### src/rtl/image_write_ctrl_if.sv
// Signal bundle between the image load sequencer and its host / image_write peers.
// The master side drives config, requests and write strobes. The slave side is the controller.
interface image_write_ctrl_if #(
  parameter int CFG_DWIDTH = 32,
  parameter int CFG_AWIDTH = 5,
  parameter int CNT_WIDTH  = 24
);
  logic [CFG_DWIDTH-1:0] cfg_data;
  logic [CFG_AWIDTH-1:0] cfg_addr;
  logic                  cfg_valid;
  logic                  start_val;
  logic                  start_rdy;
  logic                  abort;
  logic                  next;
  logic                  wr_val;
  logic                  str_en;
  logic                  busy;
  logic                  done;
  logic                  err;
  logic [CNT_WIDTH-1:0]  words;

  modport master (
    output cfg_data, cfg_addr, cfg_valid, start_val, abort, wr_val,
    input  start_rdy, next, str_en, busy, done, err, words
  );

  modport slave (
    input  cfg_data, cfg_addr, cfg_valid, start_val, abort, wr_val,
    output start_rdy, next, str_en, busy, done, err, words
  );
endinterface

### src/rtl/image_write_ctrl.sv
// Image load sequencer: it snoops the load length from the config bus and arms image_write.
// It gates the image stream for one load and counts the committed words until completion.
module image_write_ctrl #(
  parameter int                    CFG_DWIDTH   = 32,
  parameter int                    CFG_AWIDTH   = 5,
  parameter logic [CFG_AWIDTH-1:0] CFG_LEN_ADDR = 5'd20,
  parameter int                    CNT_WIDTH    = 24
) (
  input logic               clk,
  input logic               rst_n,
  image_write_ctrl_if.slave bus
);

  typedef enum logic [1:0] {
    S_IDLE = 2'd0,
    S_ARM  = 2'd1,
    S_RUN  = 2'd2,
    S_DONE = 2'd3
  } state_t;

  state_t               r_state;
  state_t               w_state_nxt;

  logic [CNT_WIDTH-1:0] r_len_sh;
  logic [CNT_WIDTH-1:0] r_len_act;
  logic [CNT_WIDTH-1:0] r_words;
  logic                 r_next;
  logic                 r_str_en;
  logic                 r_busy;
  logic                 r_done;
  logic                 r_err;

  logic                 w_cfg_len_hit;
  logic                 w_accept;
  logic                 w_inc;
  logic                 w_last;
  logic                 w_spurious;
  logic                 w_underrun;

  assign w_cfg_len_hit = bus.cfg_valid && (bus.cfg_addr == CFG_LEN_ADDR);
  assign w_accept      = (r_state == S_IDLE) && bus.start_val;
  assign w_inc         = (r_state == S_RUN) && bus.wr_val;
  // Compare before the increment, so an all-ones length never has to represent len+1.
  assign w_last        = w_inc && (r_words == r_len_act);
  assign w_spurious    = bus.wr_val && (r_state != S_RUN);
  assign w_underrun    = bus.abort && (r_state == S_RUN) && (r_words <= r_len_act);

  // NOTE: every combinational output gets a default first so that no path leaves it unassigned (no latch).
  always_comb begin
    w_state_nxt = r_state;
    unique case (r_state)
      S_IDLE:  if (bus.start_val) w_state_nxt = S_ARM;
      S_ARM:   w_state_nxt = S_RUN;
      S_RUN:   if (w_last) w_state_nxt = S_DONE;
      S_DONE:  w_state_nxt = S_IDLE;
      default: w_state_nxt = S_IDLE;
    endcase
    // Abort overrides everything outside IDLE, including a coincident final word.
    if (bus.abort && (r_state != S_IDLE)) w_state_nxt = S_IDLE;
  end

  // NOTE: sequential state uses non-blocking assignments only, so every register samples pre-edge values.
  always_ff @(posedge clk or negedge rst_n) begin
    if (!rst_n) r_state <= S_IDLE;
    else        r_state <= w_state_nxt;
  end

  // Outputs are decoded from the next state, so they are registered and aligned with the state.
  always_ff @(posedge clk or negedge rst_n) begin
    if (!rst_n) begin
      r_next   <= 1'b0;
      r_str_en <= 1'b0;
      r_busy   <= 1'b0;
      r_done   <= 1'b0;
    end else begin
      r_next   <= (w_state_nxt == S_ARM);
      r_str_en <= (w_state_nxt == S_RUN);
      r_busy   <= (w_state_nxt != S_IDLE);
      r_done   <= (w_state_nxt == S_DONE);
    end
  end

  always_ff @(posedge clk or negedge rst_n) begin
    if (!rst_n) begin
      r_len_sh  <= '0;
      r_len_act <= '0;
      r_words   <= '0;
      r_err     <= 1'b0;
    end else begin
      if (w_cfg_len_hit) r_len_sh <= bus.cfg_data[CNT_WIDTH-1:0];
      // A cfg write in the accept cycle only lands in the shadow, so the old length is used.
      if (w_accept) begin
        r_len_act <= r_len_sh;
        r_words   <= '0;
      end else if (w_inc) begin
        r_words <= r_words + CNT_WIDTH'(1);
      end
      if (w_spurious || w_underrun) r_err <= 1'b1;
      else if (w_accept)            r_err <= 1'b0;
    end
  end

  if (CNT_WIDTH < CFG_DWIDTH) begin : g_cfg_hi
    logic w_unused_cfg_hi;
    assign w_unused_cfg_hi = |bus.cfg_data[CFG_DWIDTH-1:CNT_WIDTH];
  end

  assign bus.start_rdy = (r_state == S_IDLE);
  assign bus.next      = r_next;
  assign bus.str_en    = r_str_en;
  assign bus.busy      = r_busy;
  assign bus.done      = r_done;
  assign bus.err       = r_err;
  assign bus.words     = r_words;

endmodule

### src/flat_wrapper.sv
// flat-port wrapper written by rule: the top's interface ports become plain ports
module image_write_ctrl_flat 
#(
  parameter int                    CFG_DWIDTH   = 32,
  parameter int                    CFG_AWIDTH   = 5,
  parameter logic [CFG_AWIDTH-1:0] CFG_LEN_ADDR = 5'd20,
  parameter int                    CNT_WIDTH    = 24
)
  (clk, rst_n, bus_cfg_data, bus_cfg_addr, bus_cfg_valid, bus_start_val, bus_abort, bus_wr_val, bus_start_rdy, bus_next, bus_str_en, bus_busy, bus_done, bus_err, bus_words);
  image_write_ctrl_if #(.CFG_DWIDTH(CFG_DWIDTH), .CFG_AWIDTH(CFG_AWIDTH), .CNT_WIDTH(CNT_WIDTH)) bus_i ();
  input logic clk;
  input logic rst_n;
  input wire logic [$bits(bus_i.cfg_data)-1:0] bus_cfg_data;
  input wire logic [$bits(bus_i.cfg_addr)-1:0] bus_cfg_addr;
  input wire logic [$bits(bus_i.cfg_valid)-1:0] bus_cfg_valid;
  input wire logic [$bits(bus_i.start_val)-1:0] bus_start_val;
  input wire logic [$bits(bus_i.abort)-1:0] bus_abort;
  input wire logic [$bits(bus_i.wr_val)-1:0] bus_wr_val;
  output wire logic [$bits(bus_i.start_rdy)-1:0] bus_start_rdy;
  output wire logic [$bits(bus_i.next)-1:0] bus_next;
  output wire logic [$bits(bus_i.str_en)-1:0] bus_str_en;
  output wire logic [$bits(bus_i.busy)-1:0] bus_busy;
  output wire logic [$bits(bus_i.done)-1:0] bus_done;
  output wire logic [$bits(bus_i.err)-1:0] bus_err;
  output wire logic [$bits(bus_i.words)-1:0] bus_words;
  assign bus_i.cfg_data = bus_cfg_data;
  assign bus_i.cfg_addr = bus_cfg_addr;
  assign bus_i.cfg_valid = bus_cfg_valid;
  assign bus_i.start_val = bus_start_val;
  assign bus_i.abort = bus_abort;
  assign bus_i.wr_val = bus_wr_val;
  assign bus_start_rdy = bus_i.start_rdy;
  assign bus_next = bus_i.next;
  assign bus_str_en = bus_i.str_en;
  assign bus_busy = bus_i.busy;
  assign bus_done = bus_i.done;
  assign bus_err = bus_i.err;
  assign bus_words = bus_i.words;
  image_write_ctrl #(.CFG_DWIDTH(CFG_DWIDTH), .CFG_AWIDTH(CFG_AWIDTH), .CFG_LEN_ADDR(CFG_LEN_ADDR), .CNT_WIDTH(CNT_WIDTH)) u_core (.clk(clk), .rst_n(rst_n), .bus(bus_i));
endmodule
### config.mk
export PLATFORM = ihp-sg13g2
export DESIGN_NAME = image_write_ctrl_flat
export DESIGN_NICKNAME = d
export VERILOG_FILES = /design/src/rtl/image_write_ctrl_if.sv /design/src/rtl/image_write_ctrl.sv /design/src/flat_wrapper.sv
export SDC_FILE = /design/constraint.sdc
export NUM_CORES = 1
export LEC_CHECK = 0
export BUFFER_PORTS_ARGS = -buffer_cell sg13g2_buf_2
export CAP_MARGIN = 5
export CORE_MARGIN = 30
export CORE_UTILIZATION = 35
export DETAILED_ROUTE_END_ITERATION = 16
export SLEW_MARGIN = 40
export SYNTH_ARGS = -nofsm -noshare
export SYNTH_HDL_FRONTEND = slang
export SYNTH_SLANG_ARGS = --single-unit
### constraint.sdc
create_clock -name clk -period 2.39 [get_ports clk]
set_input_delay 0.1195 -clock clk [delete_from_list [all_inputs] [get_ports clk]]
set_output_delay 0.1195 -clock clk [all_outputs]
set_load 0.1 [all_outputs]
======== After elaboration in Yosys (flattened, before gate mapping) ========
Index checks and enable logic that the tools add are counted.
cells by class
  $add $sub $neg .......................... 1
  multiply operators ...................... 0
  divide/modulo/power cells ............... 0
  $lt $le $gt $ge ......................... 1
  equal/unequal tests ..................... 9
  shift operators ......................... 0
  multiplexer cells ....................... 8
  bitwise operators ....................... 0
  reductions and logical operators ........ 14
operator list
  kind                   number
  $mux 24                2
  $add 24x1->24 const B  1
  $eq 24x24->1           1
  $le 24x24->1           1
  $eq 2x2->1 const B     4
  $logic_and 1x1->1      8
  $pmux 2 s4             1
  $reduce_bool 2->1      4
  $mux 2                 3
  $eq 5x5->1 const B     1
  $eq 2x1->1 const B     2
  $logic_not 2->1        1
  $mux 1                 2
  $ne 2x2->1 const B     1
  $logic_or 1x1->1       1
word-level totals
  bits in registers ....................... 79
  bits in latches ......................... 0
  memory bits (writable) .................. 0
  memory bits (read-only) ................. 0
  bits of input ports ..................... 43
  output and inout port bits .............. 30
  word-level logic and storage cells ...... 42
  memories ................................ 0

======== Longest topological paths before layout ========
Gate-level depths: netlist of run 1.
  word-level depth ........................ 7
  mapped depth ............................ 7
  gate-level depth less buffers ........... 6

======== Worst setup path after synthesis of run 1 ========
No wires, ideal clock.
  kind .................................... reg2reg
  start point ............................. reg u_core.r_state[1]
  end point ............................... reg u_core.r_len_act[11]
  setup time .............................. 0.122 ns
  arrival ................................. 1.615 ns
  data required time ...................... 2.268 ns
  setup slack ............................. 0.653 ns
  stages on the path, launching flop included .. 6
  path buffers ............................ 2
  period minus slack after synthesis ...... 1.737 ns
  path through ............................ dfrbpq_1 nor2_1 and2_1 buf_2 buf_1 mux2_1
on the way
  cells in the longest elaborated chain, start to end .. 2
RTL lines
  element                   line                    source
  start: declaration        image_write_ctrl.sv:21  state_t r_state;
  start signal: assignment  image_write_ctrl.sv:65  else r_state <= w_state_nxt;
  $logic_not 2->1           --
  via bus_start_rdy         flat_wrapper.sv:19      output wire logic [$bits(bus_i.start_rdy)-1:0] bus_start_rdy;
  $logic_and 1x1->1         image_write_ctrl.sv:41  assign w_accept = (r_state == S_IDLE) && bus.start_val;
  end signal: assignment    image_write_ctrl.sv:93  r_len_act <= r_len_sh;
  end: declaration          image_write_ctrl.sv:25  logic [CNT_WIDTH-1:0] r_len_act;
The timed path passes the listed nets, and every way through them passes these cells.
A chain may end at the register's enable or synchronous reset.

======== Final worst setup path of run 1 ========
  start point ............................. reg u_core.r_state[1]
  end point ............................... reg u_core.r_words[12], in the netlist u_core.bus.words[12]
on the way
  cells in the longest elaborated chain, start to end .. 3
  elaborated cells between the ends (all ways) .. 6
  classes of those cells .................. eq/ne (1); mux (1); reduce/logical (4)
RTL lines
  element                                                        line                                            source
  $eq 2x2->1 or $logic_not 2->1 (tied branches)                  image_write_ctrl.sv:42, image_write_ctrl.sv:41
  $logic_and 1x1->1 (on tied branches)                           image_write_ctrl.sv:42, image_write_ctrl.sv:41
  $reduce_bool 2->1 (no source line) or $mux 24 (tied branches)  --
  end signal: assignment                                         image_write_ctrl.sv:96                          r_words <= r_words + CNT_WIDTH'(1);
  end: declaration                                               image_write_ctrl.sv:26                          logic [CNT_WIDTH-1:0] r_words;
Several ways; a longest one is shown, not always the timed one.

==> impl_metrics.env, run 1 <==
export IMPL_outcome="complete, but fails checks"
export IMPL_failed_checks="fanout limit"
export IMPL_fin_crit_sh=0.611
export IMPL_dpl_hpwl_um=10300
export IMPL_critPathMaxStageDelay_ns=0.29
export IMPL_drive_above_1_share=0.197
export IMPL_clk_latency_ns=0.30
export IMPL_avgSynthCellArea_um2=19.6
export IMPL_ios=73
export IMPL_path_clk_slew_ns=0.03
export IMPL_syn_cell_area_um2=7010
export IMPL_final_setup_skew_ns=0.00980
export IMPL_path_cells="nand3b_1, buf_1, nor2_2, and3_2, nand3_1, xor2_1, nor2_1"
export IMPL_clkPwrFrac=0.320
export IMPL_p_leak_nw=756
export IMPL_ys_warn_count=1
export IMPL_root_buffer="buf_8"
export IMPL_n_antenna_cell=0
export IMPL_hp_class="in -> reg"
export IMPL_initial_core_util=0.355
export IMPL_required_ns=2.57
export IMPL_grt_pass1_vias=3028
export IMPL_p_int_mw=3.51
export IMPL_num_vias=2786
export IMPL_hold_viol_final=0
export IMPL_synthDistinctLibCells=32
export IMPL_grt_overflow=0
export IMPL_critPathCaptureType="register"
export IMPL_postCtsSetupBuffers=0
export IMPL_cts_tree="done"
export IMPL_die_h_um=202
export IMPL_die_w_um=202
export IMPL_die_area_um2=40600
export IMPL_netlist_instances=358
export IMPL_crit_path_max_fanout=7
export IMPL_num_rows=37
export IMPL_numPortBuffers=64
export IMPL_vias_per_cell=5.97
export IMPL_arrival_ns=1.64
export IMPL_numCtsBuffers=17
export IMPL_htreeDepth=4
export IMPL_ys_ff_latch=79
export IMPL_stdcell_count=467
export IMPL_drt_initial_drc_count=100
export IMPL_syn_nets=401
export IMPL_tap_cells=0
export IMPL_synth_flop_cell="dfrbpq_1"
export IMPL_n_fill_cell=1147
export IMPL_antenna_found_initial=0
export IMPL_grt_max_degree=17
export IMPL_drv_cap=0
export IMPL_grt_use_total=0.0456
export IMPL_ir_drop_mv=3.73
export IMPL_finalSetupTns_ns=0
export IMPL_dr_pass1_iters=4
export IMPL_cts_sinks=79
export IMPL_grt_pass1_wl_um=20300
export IMPL_gp_congestion=0.512
export IMPL_max_freq_mhz=685
export IMPL_p_comb_frac=0.157
export IMPL_start_kind="register"
export IMPL_ant_nets=0
export IMPL_slew_violations=0
export IMPL_drcViolationCount=0
export IMPL_p_per_area_nw_per_um2=514
export IMPL_pwr_share_seq=0.522
export IMPL_switchingPower_mw=0.916
export IMPL_switching_share=0.207
export IMPL_drv_fanout=1
export IMPL_critPathKind="reg -> reg"
export IMPL_syn_to_final_growth_pct=22.9
export IMPL_worst_slew_margin_rel=0.865
export IMPL_cp_slowest_cell="nand3b_1"
export IMPL_wl_per_cell_um=28.3
export IMPL_clockBufferDepth=2
export IMPL_grt_setup_unrepaired="false"
export IMPL_finalSetupViolations=0
export IMPL_nets=511
export IMPL_tightestPinTransition_ns=0.338
export IMPL_core_area_um2=19700
export IMPL_place_inst=440
export IMPL_period_needed_ns=1.46
export IMPL_route_final_wire_length_um=13200
export IMPL_seq_area_frac_synth=0.552
critical path, delay by kind of cell (launching register included):
family	cells	cell delay [ns]
simple gates	5	0.77
flops	1	0.25
xor+xnor	1	0.12
buf+inv	1	0.21
synthesized netlist by cell type, drive strengths merged, types with 3 or more instances:
library cell | number | area share
xnor2 | 13 | 0.027
and2 | 11 | 0.014
o21ai | 19 | 0.025
nand3 | 10 | 0.013
xor2 | 23 | 0.048
dfrbpq | 79 | 0.55
nand2 | 20 | 0.021
a221oi | 4 | 0.0083
or2 | 4 | 0.0052
nand2b | 19 | 0.025
inv | 12 | 0.0093
a21oi | 12 | 0.016
nor4 | 6 | 0.016
nor3 | 8 | 0.013
nor2b | 14 | 0.018
buf | 9 | 0.011
nor2 | 32 | 0.034
or3 | 3 | 0.0054
nand4 | 7 | 0.011
and4 | 4 | 0.0083
mux2 | 42 | 0.11
stage by stage:
step,util,setup slack [ns],total power [mW],area (um^2),hold slack (ns)
detailed placement,0.391,0.925,3.01,7710,0.282
floorplan,-,0.653,2.83,7010,0.181
global placement,0.391,0.943,2.99,7710,0.278
finish,0.436,0.931,4.42,8610,0.0119
CTS,0.435,0.908,4.45,8580,0.000305
global route,0.436,0.792,4.59,8610,0.00159
timing repair:
action                                 CTS  global route
resized for setup                        0             0
endpoints found under the hold margin    7             2
hold buffers                             7             2
final cells by class:
class                      instances  area (um^2)  area share
timing repair buffer             100          925       0.107
clock buffer                      17          749      0.0870
inverter                          12         65.3     0.00759
clock inverter                     1         5.44    0.000632
sequential                        79         3870       0.449
multi-input combinational        258         3000       0.348
power by group through the flow:
stage / clock [mW] / sequential, mW / combinational (mW)
after floorplan: 0 / 2.37 / 0.453
after global placement: 0 / 2.32 / 0.670
after detailed placement: 0 / 2.33 / 0.688
after CTS: 1.44 / 2.31 / 0.700
after global routing: 1.49 / 2.34 / 0.764
final: 1.42 / 2.31 / 0.696
path summary, 6_finish.rpt:
kind,from,slack [ns],cells past startpoint,end
setup / recovery,u_core.r_state[1]$_DFF_PN0_,0.93,7,u_core.bus.words[12]$_DFFE_PN0P_
hold / removal,bus_cfg_data[13],0.01,2,u_core.r_len_sh[13]$_DFFE_PN0P_
setup reg to reg,u_core.r_state[1]$_DFF_PN0_,0.93,7,u_core.bus.words[12]$_DFFE_PN0P_
hold reg to reg,u_core.r_len_sh[7]$_DFFE_PN0P_,0.28,2,u_core.r_len_act[7]$_DFFE_PN0P_
max in group asynchronous,rst_n,1.69,4,u_core.bus.words[7]$_DFFE_PN0P_
min in group asynchronous,rst_n,0.04,1,u_core.r_len_sh[16]$_DFFE_PN0P_
placed cells by master (no fill, tap or decap):
cell type      instances
a21oi_1               12
a221oi_1               4
a22oi_1                2
and2_1                10
and2_2                 1
and3_1                 1
and3_2                 1
and4_1                 4
buf_1                 26
buf_16                16
buf_2                 65
buf_8                  1
dfrbpq_1              79
dlygate4sd3_1          9
inv_1                 13
mux2_1                42
nand2_1               20
nand2b_1              19
nand3_1               10
nand3b_1               2
nand4_1                7
nor2_1                31
nor2_2                 1
nor2b_1               14
nor3_1                 5
nor3_2                 3
nor4_1                 2
nor4_2                 4
o21ai_1               19
or2_1                  4
or3_1                  3
or4_1                  1
xnor2_1               13
xor2_1                23
sequential cells by signal, summed over array words and instances (netlist names):
| signal | count |
|---|---|
| u_core.bus.busy | 1 |
| u_core.bus.next | 1 |
| u_core.r_state | 2 |
| u_core.r_len_act | 24 |
| u_core.r_len_sh | 24 |
| u_core.bus.words | 24 |
| u_core.bus.err | 1 |
| u_core.bus.done | 1 |
| u_core.bus.str_en | 1 |
routing by layer:
| layer | wire [um] | part of all wire | up-vias | GRT usage |
|---|---|---|---|---|
| Metal3 | 6050 | 0.46 | 29 | 0.0770 |
| Metal1 | - | - | 1519 | - |
| Metal5 | 0 | 0 | - | 0 |
| Metal2 | 7030 | 0.53 | 1238 | 0.109 |
| Metal4 | 141 | 0.011 | 0 | 0 |
cells by family (layout without fill, tap and decap cells):
group | Yosys count | after routing | synth area share
buf+inv | 21 | 130 | 0.0205
simple gates | 143 | 143 | 0.193
mux | 42 | 42 | 0.109
xor+xnor | 36 | 36 | 0.0746
compound gates | 37 | 37 | 0.0515
flops | 79 | 79 | 0.552
Note: power is estimated with default switching activity, not from simulation.
==> run 2, diff against run 1 <==
--- a/config.mk
+++ b/config.mk
@@ -5,6 +5,7 @@
 export SDC_FILE = /design/constraint.sdc
 export NUM_CORES = 1
 export LEC_CHECK = 0
+export ABC_AREA = 1
 export BUFFER_PORTS_ARGS = -buffer_cell sg13g2_buf_2
 export CAP_MARGIN = 5
 export CORE_MARGIN = 30
==> constraint.sdc (replaced) <==
create_clock -name clk -period 1.3 [get_ports clk]
set_input_delay 0.065 -clock clk [delete_from_list [all_inputs] [get_ports clk]]
set_output_delay 0.065 -clock clk [all_outputs]
set_load 0.1 [all_outputs]
==> run 2 against run 1 <==
Maximum frequency up 13%. Synthesized cell count up 19%. Clock-buffer cell count up 14. Cell count up 29%. First-iteration DRC count up 23%. The flow still finishes with violations (fanout limit). Hold slack better by 0.025 ns. Global-route usage up 0.24 points. Sequential cell count unchanged. Clock skew down 0.0018 ns. Total power up 71%.
==> impl_metrics.env, run 2 <==
export IMPL_outcome="complete, but fails checks"
export IMPL_failed_checks="fanout limit"
export IMPL_root_buffer="buf_8"
export IMPL_finalSetupTns_ns=0
export IMPL_max_freq_mhz=775
export IMPL_initial_core_util=0.361
export IMPL_synth_comb_area_leader="simple AND/OR/NAND/NOR gates"
export IMPL_syn_nets=470
export IMPL_syn_cell_area_um2=6840
export IMPL_gp_congestion=0.532
export IMPL_htreeDepth=4
export IMPL_antenna_found_initial=0
export IMPL_hold_viol_final=0
export IMPL_route_final_wire_length_um=14200
export IMPL_ant_nets=0
export IMPL_ios=73
export IMPL_clkPwrFrac=0.367
export IMPL_finalSetupViolations=0
export IMPL_synthMuxAreaShare=0.0610
export IMPL_switching_share=0.192
export IMPL_final_setup_skew_ns=0.00797
export IMPL_grt_max_degree=17
export IMPL_drv_fanout=1
export IMPL_syn_to_final_growth_pct=35.3
export IMPL_pwr_share_seq=0.517
export IMPL_nets=633
export IMPL_die_h_um=200
export IMPL_cts_tree="done"
export IMPL_yosys_area_share_simple=0.228
export IMPL_critical_path_top_delay_family="simple AND/OR/NAND/NOR gates"
export IMPL_critPathKind="reg -> reg"
export IMPL_num_vias=3291
export IMPL_cp_slowest_cell="dfrbpq_2"
export IMPL_p_leak_nw=666
export IMPL_tap_cells=0
export IMPL_multi_input_area_um2=2670
export IMPL_path_clk_slew_ns=0.03
export IMPL_tightestPinTransition_ns=0.245
export IMPL_crit_path_max_fanout=3
export IMPL_seq_area_frac_synth=0.566
export IMPL_grt_use_total=0.0480
export IMPL_yosysTopAreaCellShare=0.566
export IMPL_period_needed_ns=1.29
export IMPL_hp_class="in -> reg"
export IMPL_metal4WireLength_um=169
export IMPL_cts_sinks=79
export IMPL_grt_pass1_wl_um=21700
export IMPL_wl_metal3_um=6320
export IMPL_synth_common_cells="dfrbpq_1 (79), nor2_1 (79), nand2_1 (61)"
export IMPL_fin_area_um2=9260
export IMPL_postLayoutSetupSlackWorst_ns=0.00886
export IMPL_place_ws_ns=0.0220
export IMPL_clockBufferDepth=2
export IMPL_clk_latency_ns=0.29
export IMPL_path_cells="nand2_2, nor2_2, nand2_2, nor2_2, nand4_1, nor3_2, nand3_1, o21ai_1, nor2b_1"
export IMPL_die_w_um=200
export IMPL_synth_xor_area_frac=0.00424
export IMPL_worst_slew_margin_rel=0.902
export IMPL_ir_drop_mv=24.1
export IMPL_arrival_ns=1.47
export IMPL_vias_per_cell=5.46
export IMPL_drt_initial_drc_count=123
export IMPL_critPathMaxStageDelay_ns=0.19
export IMPL_netlist_instances=427
export IMPL_drv_cap=0
export IMPL_synthDistinctLibCells=21
export IMPL_grt_setup_unrepaired="true"
export IMPL_start_kind="register"
export IMPL_synth_area_leaders="dfrbpq_1 (57%), nor2_1 (8.4%), nand2_1 (6.5%), mux2_1 (6.1%), a21oi_1 (4.8%)"
export IMPL_stdcell_count=603
export IMPL_ys_ff_latch=79
export IMPL_switchingPower_mw=1.46
export IMPL_num_rows=36
export IMPL_dr_pass1_iters=4
export IMPL_drive_above_1_share=0.244
export IMPL_ys_warn_count=1
export IMPL_avgSynthCellArea_um2=16.0
export IMPL_place_area_um2=7730
export IMPL_numPortBuffers=64
export IMPL_core_area_um2=18900
export IMPL_dpl_hpwl_um=10900
export IMPL_critPathCaptureType="register"
export IMPL_n_fill_cell=1114
export IMPL_n_antenna_cell=0
export IMPL_die_area_um2=39900
export IMPL_p_per_area_nw_per_um2=818
export IMPL_wl_metal2_um=7700
export IMPL_grt_pass1_vias=3374
export IMPL_final_cell_mix="buf_1 (71), buf_2 (71), nor2_1 (70)"
export IMPL_synth_compound_area_share=0.0846
export IMPL_numCtsBuffers=17
export IMPL_routed_top_layer="Metal4"
export IMPL_required_ns=1.48
export IMPL_path_buf_inv=0
export IMPL_p_comb_frac=0.117
export IMPL_ff_latch_area_um2=3920
export IMPL_yosysTopAreaCell="dfrbpq_1"
export IMPL_p_int_mw=6.11
export IMPL_drcViolationCount=0
export IMPL_fin_crit_sh=0.993
export IMPL_synth_flop_cell="dfrbpq_1"
export IMPL_grt_overflow=0
export IMPL_wl_per_cell_um=23.5
export IMPL_place_inst=525
export IMPL_slew_violations=0
-- run 2: timing repair --
action	4_1_cts	5_1_grt
endpoints found under the hold margin	27	0
setup buffers	0	20
setup endpoints to repair	0	14
hold buffers	26	0
resized for setup	0	23
-- run 2: cell families (layout without fill, tap and decap cells) --
family / after synthesis / in the layout
AND/OR/NAND/NOR: 195 / 195
AO/OA/AOI/OAI: 62 / 62
flip-flops: 79 / 79
XOR/XNOR: 2 / 2
buffers and inverters: 66 / 242
multiplexers: 23 / 23
-- run 2: layer usage --
layer	global-route usage	vias up
Metal1	-	1789
Metal2	0.116	1451
Metal3	0.0799	51
Metal4	0	0
Metal5	0	-
-- run 2: tightest hold or removal path, stage by stage --
cell and delay [ns]:
buf_2 0.06, inv_1 0.04, nand3_1 0.08, inv_1 0.04
-- run 2: through the flow --
stage | total power, mW | util | hold slack, ns
after global routing | 7.86 | 0.489 | 0.0235
after CTS | 7.59 | 0.475 | 0.00768
after detailed placement | 4.74 | 0.408 | 0.250
after global placement | 4.71 | 0.408 | 0.245
final | 7.57 | 0.489 | 0.0372
after floorplan | 4.48 | - | 0.162
-- run 2: path summary, 6_finish.rpt --
check,end,startpoint,slack (ns),cells after the start
worst min-delay path,u_core.r_state[1]$_DFF_PN0_,bus_abort,0.04,4
worst max register to register,u_core.bus.words[23]$_DFFE_PN0P_,u_core.bus.words[0]$_DFFE_PN0P_,0.009,9
worst min register to register,u_core.r_len_sh[1]$_DFFE_PN0P_,u_core.r_len_sh[1]$_DFFE_PN0P_,0.30,2
max in group asynchronous,u_core.r_len_sh[2]$_DFFE_PN0P_,rst_n,0.45,4
min in group asynchronous,u_core.r_len_sh[15]$_DFFE_PN0P_,rst_n,0.36,2
worst max-delay path,u_core.bus.words[23]$_DFFE_PN0P_,u_core.bus.words[0]$_DFFE_PN0P_,0.009,9
-- run 2: layout make-up --
type	instances	share of cell area
flip-flops and latches	79	0.423
multi-input cells	282	0.288
repair buffers	155	0.163
clock buffers	31	0.0919
inverters	55	0.0335
clock inverters	1	0.000588
-- run 2: power groups by stage --
stage,clock [mW],combinational (mW),sequential (mW)
after floorplan,0,0.476,4.00
after global placement,0,0.779,3.93
after detailed placement,0,0.799,3.94
after CTS,2.82,0.851,3.91
after global routing,2.93,0.984,3.94
final,2.78,0.884,3.91
==> run 3, diff against run 2 <==
--- a/config.mk
+++ b/config.mk
@@ -11,6 +11,7 @@
 export CORE_MARGIN = 30
 export CORE_UTILIZATION = 35
 export DETAILED_ROUTE_END_ITERATION = 16
+export SETUP_SLACK_MARGIN = 0.3
 export SLEW_MARGIN = 40
 export SYNTH_ARGS = -nofsm -noshare
 export SYNTH_HDL_FRONTEND = slang
==> run 3 against run 2 <==
Final area is 7.5% higher. Clock power about the same. Wire length is 7.1% higher. Register-to-register slack improved by 0.03 ns. Cell count increased by 5.6%. The flow still finishes with violations (fanout limit). Sequential cell count stayed put. First-iteration DRC count decreased by 8.9%. Setup slack improved by 0.027 ns. Largest cell class unchanged.
==> impl_metrics.env, run 3 (synthesis results as in run 2) <==
export IMPL_outcome="complete, but fails checks"
export IMPL_failed_checks="fanout limit"
export IMPL_grt_setup_unrepaired="true"
export IMPL_slew_violations=0
export IMPL_htreeDepth=4
export IMPL_wl_metal3_um=6390
export IMPL_hold_viol_final=0
export IMPL_grt_overflow=0
export IMPL_postLayoutSetupSlackWorst_ns=0.0355
export IMPL_n_fill_cell=1067
export IMPL_wl_metal2_um=8470
export IMPL_r2r_start="u_core.bus.words[0]$_DFFE_PN0P_"
export IMPL_core_area_um2=18900
export IMPL_tightestPinTransition_ns=0.317
export IMPL_die_h_um=200
export IMPL_final_cell_mix="buf_1 (83), buf_2 (82), nor2_1 (57)"
export IMPL_syn_to_final_growth_pct=45.5
export IMPL_n_antenna_cell=0
export IMPL_numPortBuffers=64
export IMPL_fin_hold_ws_ns=0.0379
export IMPL_finalSetupViolations=0
export IMPL_crit_path_max_fanout=4
export IMPL_ir_drop_mv=9.95
export IMPL_r2r_end="u_core.bus.words[12]$_DFFE_PN0P_"
export IMPL_cts_sinks=79
export IMPL_arrival_ns=1.44
export IMPL_initial_core_util=0.361
export IMPL_antenna_found_initial=0
export IMPL_critPathCaptureType="register"
export IMPL_grt_use_total=0.0516
export IMPL_start_kind="register"
export IMPL_path_clk_slew_ns=0.03
export IMPL_metal2_usage=0.130
export IMPL_tap_cells=0
export IMPL_worst_slew_margin_rel=0.873
export IMPL_hp_start="bus_abort"
export IMPL_critPathKind="reg -> reg"
export IMPL_num_vias=3486
export IMPL_die_w_um=200
export IMPL_max_freq_mhz=791
export IMPL_ant_nets=0
export IMPL_ios=73
export IMPL_drv_fanout=1
export IMPL_hp_class="in -> reg"
export IMPL_gp_congestion=0.520
export IMPL_nets=667
export IMPL_wl_per_cell_um=23.9
export IMPL_drive_above_1_share=0.378
export IMPL_clockBufferDepth=2
export IMPL_place_ws_ns=-0.00250
export IMPL_drcViolationCount=0
export IMPL_dr_pass1_iters=4
export IMPL_num_rows=36
export IMPL_metal4WireLength_um=343
export IMPL_min_delay_path_depth=4
export IMPL_grt_pass1_wl_um=23200
export IMPL_grt_max_degree=17
export IMPL_metal4_usage=0.000111
export IMPL_drt_initial_drc_count=112
export IMPL_die_area_um2=39900
export IMPL_numCtsBuffers=17
export IMPL_r2r_cells=9
export IMPL_busiest_layer="Metal2"
export IMPL_holdPathEnd="u_core.bus.done$_DFF_PN0_"
export IMPL_clk_latency_ns=0.30
export IMPL_drv_cap=0
export IMPL_mostFrequentLayoutCell="buf_1"
export IMPL_vias_per_cell=5.47
export IMPL_route_final_wire_length_um=15200
export IMPL_grt_pass1_vias=3597
export IMPL_period_needed_ns=1.26
export IMPL_p_leak_nw=635
export IMPL_root_buffer="buf_8"
export IMPL_cts_tree="done"
export IMPL_fin_crit_sh=0.973
export IMPL_required_ns=1.48
export IMPL_r2r_setup_slack_ns=0.04
export IMPL_metal3_usage=0.0816
export IMPL_final_setup_skew_ns=0.00845
export IMPL_dpl_hpwl_um=11400
export IMPL_p_per_area_nw_per_um2=775
-- run 3: changes by cell type in the layout (fill, tap and decap cells not counted), sizes merged --
cell | previous run | this run
buf | 160 | 193
dlygate4sd3 | 26 | 27
-- run 3: metal layers --
layer	share of wire	vias to the layer above
Metal5	0	-
Metal4	0.023	0
Metal3	0.42	65
Metal2	0.56	1561
Metal1	-	1860
-- run 3: final cells by class --
| class | instances | area, um^2 | share of cell area |
|---|---|---|---|
| flip-flops and latches | 79 | 3920 | 0.394 |
| multi-input cells | 282 | 2960 | 0.298 |
| repair buffers | 189 | 1870 | 0.188 |
| clock buffers | 31 | 851 | 0.0855 |
| inverters | 55 | 339 | 0.0341 |
| clock inverters | 1 | 5.44 | 0.000547 |
-- run 3: worst max-delay path by stage --
stage,from,endpoint,cells after the start
2_1_floorplan,u_core.bus.words[0]$_DFFE_PN0P_,u_core.bus.words[13]$_DFFE_PN0P_,9
3_3_place_gp,u_core.bus.words[0]$_DFFE_PN0P_,u_core.bus.words[23]$_DFFE_PN0P_,9
3_5_place_dp,u_core.bus.words[0]$_DFFE_PN0P_,u_core.bus.words[23]$_DFFE_PN0P_,9
4_1_cts,u_core.bus.words[0]$_DFFE_PN0P_,u_core.bus.words[13]$_DFFE_PN0P_,9
5_1_grt,u_core.bus.words[0]$_DFFE_PN0P_,u_core.bus.words[23]$_DFFE_PN0P_,10
6_report,u_core.bus.words[0]$_DFFE_PN0P_,u_core.bus.words[12]$_DFFE_PN0P_,9
-- run 3: through the flow --
| stage | TNS (ns) | instance area, um^2 | power [mW] | instances | utilization |
|---|---|---|---|---|---|
| final | 0 | 9950 | 7.71 | 637 | 0.525 |
| after global routing | -0.217 | 9950 | 7.98 | 637 | 0.525 |
| after CTS | 0 | 9650 | 7.75 | 622 | 0.509 |
| after detailed placement | -0.00250 | 8040 | 4.85 | 536 | 0.424 |
| after global placement | 0 | 8040 | 4.82 | 536 | 0.424 |
| after floorplan | -0.285 | 7240 | 4.64 | 427 | - |
-- run 3: what timing repair did --
action,in CTS,in global routing
gates resized for setup,37,45
setup buffers,27,15
pin swaps,11,29
hold buffers,27,0
endpoints found under the setup margin,26,44
endpoints found under the hold margin,29,0
-- run 3: power by group --
group / switching [mW] / total, mW / internal (mW)
clock network: 0.809 / 2.77 / 1.96
registers: 0.130 / 3.93 / 3.80
logic: 0.592 / 1.02 / 0.425
total: 1.53 / 7.71 / 6.18
-- run 3: critical path, stage by stage, from the launching register on --
cell	delay [ns]
dfrbpq_2	0.19
nand2_2	0.08
nor3_2	0.09
nand3_1	0.13
nor3_2	0.12
nand3_1	0.16
nor3_2	0.14
buf_1	0.11
and2_1	0.09
nor3_1	0.04
